--- config.mk ---
export PLATFORM = ihp-sg13g2
export DESIGN_NAME = calc_engine
export DESIGN_NICKNAME = d
export VERILOG_FILES = /design/src/rtl/calc_engine.sv
export SDC_FILE = /design/constraint.sdc
export NUM_CORES = 1
export LEC_CHECK = 0
export ABC_AREA = 1
export BUFFER_PORTS_ARGS = -buffer_cell sg13g2_buf_2
export CAP_MARGIN = 20
export CORE_MARGIN = 22
export CORE_UTILIZATION = 50
export CTS_CLUSTER_DIAMETER = 80
export DETAILED_ROUTE_END_ITERATION = 12
export PLACE_DENSITY_LB_ADDON = 0.3
export RECOVER_POWER = 50
export SETUP_SLACK_MARGIN = 0.2
export SYNTH_ARGS = -nofsm -noshare
export SYNTH_HDL_FRONTEND = slang
export SYNTH_SLANG_ARGS = --single-unit
--- constraint.sdc ---
create_clock -name Clk -period 4 [get_ports Clk]
set_input_delay 0.8 -clock Clk [delete_from_list [all_inputs] [get_ports Clk]]
set_output_delay 0.8 -clock Clk [all_outputs]
set_load 0.005 [all_outputs]
--- src/rtl/calc_engine.sv ---
// Multi-cycle arithmetic engine: add, sub, shift-add mult, restoring div,
// subtractive gcd, trial-division primality and incremental integer sqrt.
module calc_engine (
  input  logic        Clk,
  input  logic        Reset,
  input  logic        Start,
  input  logic        add,
  input  logic        sub,
  input  logic        div,
  input  logic        mult,
  input  logic        gcd,
  input  logic        isprime,
  input  logic        sqrt,
  input  logic [7:0]  A,
  input  logic [7:0]  B,
  output logic        Busy,
  output logic        Done,
  output logic [15:0] Result,
  output logic [7:0]  Rem,
  output logic        Err,
  output logic        Neg
);

  localparam int unsigned DW   = 8;
  localparam int unsigned RW   = 16;
  localparam int unsigned CW   = 5;
  localparam int unsigned NOPS = 7;
  localparam int unsigned SQW  = 10;

  localparam int unsigned OP_ADD  = 0;
  localparam int unsigned OP_SUB  = 1;
  localparam int unsigned OP_DIV  = 2;
  localparam int unsigned OP_MULT = 3;
  localparam int unsigned OP_GCD  = 4;
  localparam int unsigned OP_PRIM = 5;

  typedef enum logic [1:0] {IDLE, CALC, FIN} state_t;

  state_t          state_q, state_d;
  logic [DW-1:0]   a_q, a_d, b_q, b_d, rw_q, rw_d;
  logic [NOPS-1:0] op_q, op_d;
  logic            ill_q, ill_d;
  logic [CW-1:0]   cnt_q, cnt_d;
  logic [RW-1:0]   acc_q, acc_d;
  logic [RW-1:0]   result_q, result_d;
  logic [DW-1:0]   rem_q, rem_d;
  logic            err_q, err_d, neg_q, neg_d, busy_q, busy_d, done_q, done_d;

  logic [NOPS-1:0] sel_c;
  logic            sel_legal_c;
  logic [RW-1:0]   mul_pp_c, mul_sum_c;
  logic [DW:0]     div_sh_c;
  logic            div_ge_c;
  logic [DW-1:0]   div_nx_c;
  logic [CW-1:0]   pr_d_c, sq_r1_c;
  logic [SQW-1:0]  pr_sq_c, sq_sq_c;
  logic [DW-1:0]   pr_mod_c;
  logic            fin_c, ferr_c, fneg_c;
  logic [RW-1:0]   fres_c;
  logic [DW-1:0]   frem_c;

  assign sel_c       = {sqrt, isprime, gcd, mult, div, sub, add};
  assign sel_legal_c = (sel_c != '0) && ((sel_c & (sel_c - NOPS'(1))) == '0);

  // Per-iteration datapath for the multi-cycle ops
  assign mul_pp_c  = b_q[cnt_q[2:0]] ? (RW'(a_q) << cnt_q[2:0]) : '0;
  assign mul_sum_c = acc_q + mul_pp_c;
  assign div_sh_c  = {rw_q, a_q[DW-1]};
  assign div_ge_c  = div_sh_c >= {1'b0, b_q};
  assign div_nx_c  = div_ge_c ? DW'(div_sh_c - {1'b0, b_q}) : div_sh_c[DW-1:0];
  assign pr_d_c    = cnt_q + CW'(2);
  assign pr_sq_c   = SQW'(pr_d_c) * SQW'(pr_d_c);
  assign pr_mod_c  = a_q % DW'(pr_d_c);
  assign sq_r1_c   = cnt_q + CW'(1);
  assign sq_sq_c   = SQW'(sq_r1_c) * SQW'(sq_r1_c);

  always_comb begin
    state_d  = state_q;
    a_d      = a_q;
    b_d      = b_q;
    op_d     = op_q;
    ill_d    = ill_q;
    cnt_d    = cnt_q;
    acc_d    = acc_q;
    rw_d     = rw_q;
    result_d = result_q;
    rem_d    = rem_q;
    err_d    = err_q;
    neg_d    = neg_q;
    fin_c    = 1'b0;
    fres_c   = '0;
    frem_c   = '0;
    ferr_c   = 1'b0;
    fneg_c   = 1'b0;
    case (state_q)
      IDLE: begin
        if (Start) begin
          state_d = CALC;
          a_d     = A;
          b_d     = B;
          op_d    = sel_c;
          ill_d   = !sel_legal_c;
          cnt_d   = '0;
          acc_d   = '0;
          rw_d    = '0;
        end
      end
      CALC: begin
        if (ill_q) begin
          fin_c  = 1'b1;
          ferr_c = 1'b1;
        end else if (op_q[OP_ADD]) begin
          fin_c  = 1'b1;
          fres_c = RW'(a_q) + RW'(b_q);
        end else if (op_q[OP_SUB]) begin
          fin_c  = 1'b1;
          fres_c = {8'b0, DW'(a_q - b_q)};
          fneg_c = b_q > a_q;
        end else if (op_q[OP_MULT]) begin
          acc_d = mul_sum_c;
          cnt_d = cnt_q + CW'(1);
          if (cnt_q == CW'(7)) begin
            fin_c  = 1'b1;
            fres_c = mul_sum_c;
          end
        end else if (op_q[OP_DIV]) begin
          if (b_q == '0) begin
            fin_c  = 1'b1;
            ferr_c = 1'b1;
            fres_c = '1;
            frem_c = a_q;
          end else begin
            a_d   = {a_q[DW-2:0], div_ge_c};
            rw_d  = div_nx_c;
            cnt_d = cnt_q + CW'(1);
            if (cnt_q == CW'(7)) begin
              fin_c  = 1'b1;
              fres_c = {8'b0, a_q[DW-2:0], div_ge_c};
              frem_c = div_nx_c;
            end
          end
        end else if (op_q[OP_GCD]) begin
          // A zero operand ends immediately; otherwise subtract until equal
          if (a_q == '0 || b_q == '0) begin
            fin_c  = 1'b1;
            fres_c = RW'(a_q | b_q);
          end else if (a_q == b_q) begin
            fin_c  = 1'b1;
            fres_c = RW'(a_q);
          end else if (a_q > b_q) begin
            a_d = a_q - b_q;
          end else begin
            b_d = b_q - a_q;
          end
        end else if (op_q[OP_PRIM]) begin
          if (a_q < DW'(2)) begin
            fin_c = 1'b1;
          end else if (pr_sq_c > SQW'(a_q) || pr_d_c > CW'(15)) begin
            fin_c  = 1'b1;
            fres_c = RW'(1);
          end else if (pr_mod_c == '0) begin
            fin_c = 1'b1;
          end else begin
            cnt_d = cnt_q + CW'(1);
          end
        end else begin
          if (sq_sq_c <= SQW'(a_q)) begin
            cnt_d = sq_r1_c;
          end else begin
            fin_c  = 1'b1;
            fres_c = RW'(cnt_q);
          end
        end
        if (fin_c) begin
          state_d  = FIN;
          result_d = fres_c;
          rem_d    = frem_c;
          err_d    = ferr_c;
          neg_d    = fneg_c;
        end
      end
      FIN:     state_d = IDLE;
      default: state_d = IDLE;
    endcase
    busy_d = (state_d == CALC);
    done_d = (state_d == FIN);
  end

  always_ff @(posedge Clk or negedge Reset) begin
    if (!Reset) begin
      state_q  <= IDLE;
      a_q      <= '0;
      b_q      <= '0;
      op_q     <= '0;
      ill_q    <= 1'b0;
      cnt_q    <= '0;
      acc_q    <= '0;
      rw_q     <= '0;
      result_q <= '0;
      rem_q    <= '0;
      err_q    <= 1'b0;
      neg_q    <= 1'b0;
      busy_q   <= 1'b0;
      done_q   <= 1'b0;
    end else begin
      state_q  <= state_d;
      a_q      <= a_d;
      b_q      <= b_d;
      op_q     <= op_d;
      ill_q    <= ill_d;
      cnt_q    <= cnt_d;
      acc_q    <= acc_d;
      rw_q     <= rw_d;
      result_q <= result_d;
      rem_q    <= rem_d;
      err_q    <= err_d;
      neg_q    <= neg_d;
      busy_q   <= busy_d;
      done_q   <= done_d;
    end
  end

  assign Busy   = busy_q;
  assign Done   = done_q;
  assign Result = result_q;
  assign Rem    = rem_q;
  assign Err    = err_q;
  assign Neg    = neg_q;

endmodule

==> impl_metrics.yaml, run 1 <==
outcome:
  status: "finished with violations"
  failed_checks: "fanout limit, setup timing"
timing:
  fmax_ghz: 0.198
  min_period_over_period_pct: 126
  tightest_slew_ns: 0.390
  setup_violations: 38
  rsz0062_at_grt: "yes"
  maxSlewViolCount: 0
  finalCriticalPeriod_ns: 5.04
  slew_headroom_pct: 84.5
  hold_viol: 0
  fin_hold_ws_ns: 0.285
  layout_setup_ws_ns: -1.04
  finClkSkew_ns: 0.0101
  fanout_violations: 1
worst_hold_path:
  hold_path.class: "reg2reg"
  holdPathEnd: "Result[7]$_DFFE_PN0P_"
  hp-start: "Result[7]$_DFFE_PN0P_"
  hold_depth: 2
worst_setup_path:
  cp_max_fo: 4
  crit_buf_inv: 62
  ff2ff_path_depth: 66
  setup.worst_path.class: "reg2reg"
  r2r-start: "cnt_q[2]$_DFFE_PN0P_"
  cp_common_cell: "buf_1"
  cp-end-kind: "flop"
  critPathSlowestCell: "dfrbpq_2"
  r2r_end: "cnt_q[2]$_DFFE_PN0P_"
  required_ns: 4.16
  r2r_slack_ns: -1.04
  crit_family: "buffers and inverters"
  critPathMaxStageDelay_ns: 0.20
  start_kind: "flop"
  worstPathArrival_ns: 5.21
global_routing:
  grt_use_metal2_pct: 27.4
  busiest_layer: "Metal2"
  use_metal3_pct: 15.0
  antenna_found_initial: 0
  grt_pass1_vias: 9062
  use_metal4_pct: 1.49
  grt_pass1_wl_mm: 58.5
  grt_start_max_net_pins: 17
  grt_remaining_overflow: 0
  grtUsageTotal_pct: 10.6
die:
  die-width_um: 217
  core_mm2: 0.0293
  n_tap_cell: 0
  start_util_pct: 50.8
  io_pins: 54
  die_y_um: 217
  die-area_mm2: 0.0469
  rows: 45
synth:
  synth_area_leaders: "dfrbpq_1 (26%), nand2_1 (12%), o21ai_1 (8.7%)"
  synth.avg_cell_area_um2: 11.6
  synth_area_mm2: 0.0149
  synth.ff_latch_count: 80
  synth_top_area_cell: "dfrbpq_1"
  synth-seq-area-share_pct: 26.3
  synth_top_cell_area_share_pct: 26.3
  yosysWarnings: 1
  syn_nets: 1314
  yosysUniqueCellTypes: 37
  syn_inst: 1288
clock_tree:
  clockBufferDepth: 2
  htreeDepth: 4
  numCtsBuffers: 17
  ctsHoldBuffers: 0
  insertion_delay_ns: 0.30
  path_clk_slew_ns: 0.03
  cts_tree: "built"
  root_buffer: "buf_8"
  cts_sinks: 80
drt:
  antenna_left: 0
  drc_errors: 0
  dr.pass1.iters: 5
  dr_total_vias: 10200
  avgRoutedWirePerCell_um: 24.7
  routed_via_density: 6.25
  drtIter0Drc: 864
  finalWirelength_mm: 40.2
layout:
  nets: 1654
  final_core_util_pct: 62.5
  fin_cells: 1626
  seq_area_mm2: 0.00393
  drive_gt1_share_pct: 18.1
  syn2layout_area_growth_pct: 23.2
  fillCellCount: 1618
  antenna_cells: 0
  multi_input_area_mm2: 0.00953
job:
  maxCapViolations: 0
placed_design:
  gp_congestion: 0.548
  pre_cts_slack_ns: -0.699
  place_inst: 1460
  numPortBuffers: 53
  dp_hpwl_mm: 29.0
[state kept, by name, indices dropped and copies added (netlist names)]
| name | cells |
|---|---|
| Rem | 8 |
| cnt_q | 5 |
| Neg | 1 |
| ill_q | 1 |
| Result | 16 |
| a_q | 8 |
| acc_q | 16 |
| b_q | 8 |
| Busy | 1 |
| op_q | 6 |
| Err | 1 |
| Done | 1 |
| rw_q | 8 |
[logic make-up (layout without fill, tap and decap cells)]
| kind of cell | after synthesis | in the layout | synth area share (%) |
|---|---|---|---|
| simple gates | 641 | 641 | 36.5 |
| compound gates | 288 | 288 | 18.4 |
| buf+inv | 205 | 543 | 11.4 |
| flops | 80 | 80 | 26.3 |
| xor+xnor | 72 | 72 | 7.02 |
| mux | 2 | 2 | 0.256 |
[synthesized netlist by cell type]
cell / instances
o21ai_1: 142
nor3_1: 13
dfrbpq_1: 80
mux2_1: 1
nor2_1: 110
inv_8: 1
inv_1: 125
nand4_1: 6
buf_1: 36
a221oi_1: 7
mux2_2: 1
buf_8: 17
a22oi_1: 16
nand2b_1: 35
nand3b_1: 3
buf_4: 6
nand2_1: 238
nand2b_2: 6
nor2b_1: 14
a21oi_2: 4
inv_4: 3
xor2_1: 17
buf_16: 2
nand2_2: 83
or2_1: 2
dlygate4sd2_1: 1
a21o_1: 12
nor2b_2: 3
or2_2: 1
nand3_1: 106
and2_1: 3
xnor2_1: 55
nor4_1: 5
buf_2: 6
a21oi_1: 107
inv_2: 8
nor2_2: 13
[timing repair]
item	4_1_cts	5_1_grt
gates cloned	0	0
setup buffers	77	72
gates resized for setup	40	86
pin swaps	24	29
endpoints found under the setup margin	33	45
[cell type report]
class,instances,area share [%]
multi-input combinational,1003,52.0
sequential,80,21.4
timing repair buffer,389,18.1
inverter,137,4.38
clock buffer,17,4.09
[per-layer routing]
layer	vias to the layer above	wire, um	part of all wire, %
Metal1	4934	-	-
Metal2	4520	19000	47
Metal3	694	15800	39
Metal4	20	5180	13
Metal5	-	139	0.35
[placed cells by master, fill, tap and decap left out, drive strengths merged]
cell type / Yosys / routed
a21o: 12 / 12
a21oi: 111 / 111
a221oi: 7 / 7
a22oi: 16 / 16
and2: 3 / 3
buf: 67 / 406
dfrbpq: 80 / 80
inv: 137 / 137
mux2: 2 / 2
nand2: 321 / 321
nand2b: 41 / 41
nand3: 106 / 106
nand3b: 3 / 3
nand4: 6 / 6
nor2: 123 / 123
nor2b: 17 / 17
nor3: 13 / 13
nor4: 5 / 5
o21ai: 142 / 142
or2: 3 / 3
xnor2: 55 / 55
xor2: 17 / 17
[tightest hold or removal path: cells and delay by family (launching register included)]
family | cells | cell delay [ns]
flip-flops | 1 | 0.18
AND/OR/NAND/NOR | 2 | 0.07
[stage by stage]
step / setup TNS [ns] / instance area (um^2)
2_1_floorplan: -9.12 / 14900
6_report: -31.88 / 18300
4_1_cts: -16.48 / 17400
3_5_place_dp: -21.30 / 15900
5_1_grt: -42.95 / 18300
3_3_place_gp: -14.07 / 15900
[worst max path at each step]
stage | start | to | cells past startpoint
2_1_floorplan | cnt_q[2]$_DFFE_PN0P_ | Rem[4]$_DFFE_PN0P_ | 60
3_3_place_gp | cnt_q[2]$_DFFE_PN0P_ | Result[1]$_DFFE_PN0P_ | 56
5_1_grt | cnt_q[2]$_DFFE_PN0P_ | cnt_q[3]$_DFFE_PN0P_ | 61
6_report | cnt_q[2]$_DFFE_PN0P_ | cnt_q[2]$_DFFE_PN0P_ | 66
4_1_cts | cnt_q[2]$_DFFE_PN0P_ | Result[9]$_DFFE_PN0P_ | 59
3_5_place_dp | cnt_q[2]$_DFFE_PN0P_ | Result[10]$_DFFE_PN0P_ | 56
Power of run 1 is left out: the tool's default activity adds up to more than one toggle a clock period on the data nets, which glitch-free logic cannot reach.
==> run 2, diff against run 1 <==
HOLD_SLACK_MARGIN = 0.15   (was unset)
PLACE_DENSITY = 0.73   (was unset)
PLACE_DENSITY_LB_ADDON = unset   (was 0.3)
==> impl_metrics.yaml, run 2 (synthesis results as in run 1) <==
drt:
  dr_total_vias: 9503
  routed_via_density: 6.13
  avgRoutedWirePerCell_um: 24.1
  drtIter0Drc: 694
  dr.pass1.iters: 5
  antenna_left: 0
  finalWirelength_mm: 37.3
  drc_errors: 0
worst_setup_path:
  cp_common_cell: "nand2_2"
  critPathSlowestCell: "dfrbpq_2"
  critPathMaxStageDelay_ns: 0.22
  worstPathArrival_ns: 5.06
  cp-end-kind: "flop"
  setup.worst_path.class: "reg2reg"
  cp_max_fo: 6
  required_ns: 4.18
  start_kind: "flop"
die:
  rows: 45
  start_util_pct: 50.8
  core_mm2: 0.0293
  die-width_um: 217
  die_y_um: 217
  io_pins: 54
  n_tap_cell: 0
  die-area_mm2: 0.0469
timing:
  maxSlewViolCount: 0
  finClkSkew_ns: 0.0235
  hold_viol: 0
  layout_setup_ws_ns: -0.876
  min_period_over_period_pct: 122
  fin_setup_tns_ns: -27.74
  finalCriticalPeriod_ns: 4.88
  fmax_ghz: 0.205
  rsz0062_at_grt: "yes"
  fanout_violations: 1
  slew_headroom_pct: 82.7
  setup_violations: 33
  tightest_slew_ns: 0.433
clock_tree:
  htreeDepth: 4
  cts_tree: "built"
  root_buffer: "buf_8"
  cts_sinks: 80
  insertion_delay_ns: 0.31
  numCtsBuffers: 17
  ctsHoldBuffers: 0
  path_clk_slew_ns: 0.03
  clockBufferDepth: 2
global_routing:
  grt_use_metal2_pct: 26.9
  busiest_layer: "Metal2"
  grtUsageTotal_pct: 10.4
  antenna_found_initial: 0
  grt_pass1_wl_mm: 57.8
  grt_pass1_vias: 9010
  grt_remaining_overflow: 0
  use_metal4_pct: 1.20
  use_metal3_pct: 14.9
  grt_start_max_net_pins: 17
placed_design:
  gp_congestion: 0.560
  numPortBuffers: 53
  dp_hpwl_mm: 28.8
layout:
  seq_area_mm2: 0.00392
  fillCellCount: 1715
  multi_input_area_mm2: 0.00939
  final_common_cell: "buf_1"
  nets: 1577
  antenna_cells: 0
  drive_gt1_share_pct: 15.6
  syn2layout_area_growth_pct: 16.8
  final_cell_mix: "buf_1 (247), nand2_1 (217), o21ai_1 (142), inv_1 (124)"
worst_hold_path:
  hold_path.class: "reg2reg"
outcome:
  status: "finished with violations"
  failed_checks: "fanout limit, setup timing"
job:
  maxCapViolations: 0
run 2: cell types whose count changed in the layout (fill, tap and decap cells not counted), moves of 3 or more:
cell     before  now
nand2_2     121  104
nor2_2       22   17
buf_1       310  247
a21oi_2      16    7
buf_8        18   10
buf_16       19   16
buf_2        59   54
nor2_1      101  106
inv_2        13    9
a21oi_1      95  104
inv_1       119  124
nand2_1     200  217
run 2: metrics by stage:
| step | std cells | area, um^2 | worst slack (ns) | utilization (%) | hold WS (ns) |
|---|---|---|---|---|---|
| final | 1549 | 17400 | -0.876 | 59.3 | 0.286 |
| after global routing | 1549 | 17400 | -1.30 | 59.3 | 0.295 |
| after CTS | 1530 | 17200 | -0.598 | 58.6 | 0.290 |
| after detailed placement | 1456 | 15900 | -0.698 | 54.2 | 0.282 |
| after global placement | 1456 | 15900 | -0.406 | 54.2 | 0.277 |
| after floorplan | 1288 | 14900 | -0.338 | - | 0.268 |
run 2: worst paths after layout:
check	start	endpoint	slack [ns]	cells past startpoint
setup / recovery	cnt_q[1]$_DFFE_PN0P_	Neg$_DFFE_PN0P_	-0.88	57
hold / removal	Result[12]$_DFFE_PN0P_	Result[12]$_DFFE_PN0P_	0.29	2
setup reg to reg	cnt_q[1]$_DFFE_PN0P_	Neg$_DFFE_PN0P_	-0.88	57
hold reg to reg	Result[12]$_DFFE_PN0P_	Result[12]$_DFFE_PN0P_	0.29	2
max in group asynchronous	Reset	cnt_q[1]$_DFFE_PN0P_	2.20	5
min in group asynchronous	Reset	Done$_DFF_PN0_	0.76	1
run 2: worst max-delay path, delay by kind of cell, from the launching register on:
family / cells / cell delay (ns)
flip-flops: 1 / 0.22
AND/OR/NAND/NOR: 40 / 2.77
buffers and inverters: 8 / 0.65
XOR/XNOR: 3 / 0.44
AO/OA/AOI/OAI: 6 / 0.65
run 2: per-layer routing:
layer	wire (um)	up-vias
Metal2	19200	4283
Metal4	3150	16
Metal3	14800	427
Metal1	-	4777
Metal5	133	-
run 2: final cells by class:
cell class,count,share of cell area [%]
multi-input cells,1003,54.0
repair buffers,312,14.5
flip-flops and latches,80,22.6
inverters,137,4.55
clock buffers,17,4.31
run 2: timing repair:
item                       CTS  global route
pin swaps                   19            37
cloned                       0             0
setup endpoints to repair   33            34
resized for setup           27            26
setup buffers               57            19
Power of run 2 is left out for the same reason.
==> run 3, diff against run 2 <==
CORE_ASPECT_RATIO = 1.4   (was unset)
==> impl_metrics.yaml, run 3 (synthesis results as in run 1) <==
timing:
  fmax_ghz: 0.185
  maxSlewViolCount: 0
  finClkSkew_ns: 0.00535
  setup_violations: 33
  finalCriticalPeriod_ns: 5.40
  min_period_over_period_pct: 135
  fanout_violations: 1
  hold_viol: 0
  slew_headroom_pct: 79.9
  layout_setup_ws_ns: -1.40
  tightest_slew_ns: 0.505
  rsz0062_at_grt: "yes"
layout:
  antenna_cells: 0
  fin_cells: 1562
  syn2layout_area_growth_pct: 18.7
  final_cell_mix: "buf_1 (234), nand2_1 (225), o21ai_1 (142), inv_1 (125), nand3_1 (106)"
  fillCellCount: 1646
  drive_gt1_share_pct: 16.4
  nets: 1590
  final_common_cell: "buf_1"
clock_tree:
  ctsHoldBuffers: 0
  path_clk_slew_ns: 0.03
  cts_tree: "built"
  numCtsBuffers: 17
  clockBufferDepth: 2
  insertion_delay_ns: 0.30
  root_buffer: "buf_8"
  cts_sinks: 80
  htreeDepth: 4
drt:
  dr_total_vias: 9834
  dr.pass1.iters: 5
  finalWirelength_mm: 38.9
  routed_via_density: 6.30
  drtIter0Drc: 927
  antenna_left: 0
  drc_errors: 0
  avgRoutedWirePerCell_um: 24.9
worst_setup_path:
  crit_family: "buffers and inverters"
  setup.worst_path.class: "reg2reg"
  cp_max_fo: 8
  start_kind: "flop"
  crit_buf_inv: 53
  worstPathArrival_ns: 5.53
  cp-end-kind: "flop"
  cp_common_cell: "buf_1"
  critPathSlowestCell: "dfrbpq_2"
  required_ns: 4.14
  critPathMaxStageDelay_ns: 0.21
die:
  n_tap_cell: 0
  die-area_mm2: 0.0471
  rows: 53
  core_mm2: 0.0291
  io_pins: 54
  die_y_um: 248
  die-width_um: 190
  start_util_pct: 51.1
global_routing:
  grt_pass1_vias: 9014
  antenna_found_initial: 0
  grtUsageTotal_pct: 10.8
  grt_remaining_overflow: 0
  grt_start_max_net_pins: 17
  grt_pass1_wl_mm: 59.0
placed_design:
  place_inst: 1462
  numPortBuffers: 53
  gp_congestion: 0.573
  dp_hpwl_mm: 29.3
job:
  maxCapViolations: 0
outcome:
  failed_checks: "fanout limit, setup timing"
  status: "finished with violations"
worst_hold_path:
  hold_path.class: "reg2reg"
==> run 3: cell count changes in the layout (fill, tap and decap cells not counted), sizes merged <==
cell | before | now
buf | 329 | 342
==> run 3: what timing repair did <==
| item | CTS | global route |
|---|---|---|
| pin swaps | 11 | 10 |
| setup buffers | 75 | 8 |
| resized for setup | 19 | 50 |
| endpoints found under the setup margin | 33 | 35 |
==> run 3: path summary, 6_finish.rpt <==
kind	startpoint	end	slack, ns	depth (start not counted)
min reg2reg	Result[4]$_DFFE_PN0P_	Result[4]$_DFFE_PN0P_	0.29	2
min in group asynchronous	Reset	Rem[1]$_DFFE_PN0P_	0.84	1
max in group asynchronous	Reset	cnt_q[1]$_DFFE_PN0P_	2.34	4
min	Result[4]$_DFFE_PN0P_	Result[4]$_DFFE_PN0P_	0.29	2
max reg2reg	cnt_q[1]$_DFFE_PN0P_	cnt_q[2]$_DFFE_PN0P_	-1.40	69
max	cnt_q[1]$_DFFE_PN0P_	cnt_q[2]$_DFFE_PN0P_	-1.40	69
==> run 3: metrics by stage <==
stage	utilization (%)	TNS, ns	instance area [um^2]	hold WS, ns	worst slack (ns)
after floorplan	-	-9.12	14900	0.268	-0.338
after global placement	54.7	-12.80	15900	0.277	-0.415
after detailed placement	54.7	-20.84	15900	0.279	-0.665
after CTS	59.6	-17.09	17400	0.286	-0.544
after global routing	60.6	-49.00	17700	0.297	-1.54
final	60.6	-43.95	17700	0.285	-1.40
==> run 3: routing by layer <==
metal | routed length, um | vias up | global-route usage, %
Metal3 | 13700 | 687 | 13.3
Metal2 | 19800 | 4338 | 30.4
Metal1 | - | 4794 | -
Metal5 | 86 | - | 0
Metal4 | 5310 | 15 | 1.74
==> run 3: layout make-up <==
class | instances | area, um^2 | area share, %
Clock buffer | 17 | 749 | 4.24
Inverter | 137 | 793 | 4.49
Sequential cell | 80 | 3920 | 22.2
Timing Repair Buffer | 325 | 2840 | 16.1
Multi-Input combinational cell | 1003 | 9350 | 52.9
==> run 3: worst register-to-register path, delay by kind of cell (launching register included) <==
kind / cells / stage delay, ns
DFF: 1 / 0.21
buffers and inverters: 53 / 3.88
AOI/OAI and AO/OA: 5 / 0.44
and+or+nand+nor: 11 / 0.68
Power of run 3 is left out for the same reason.
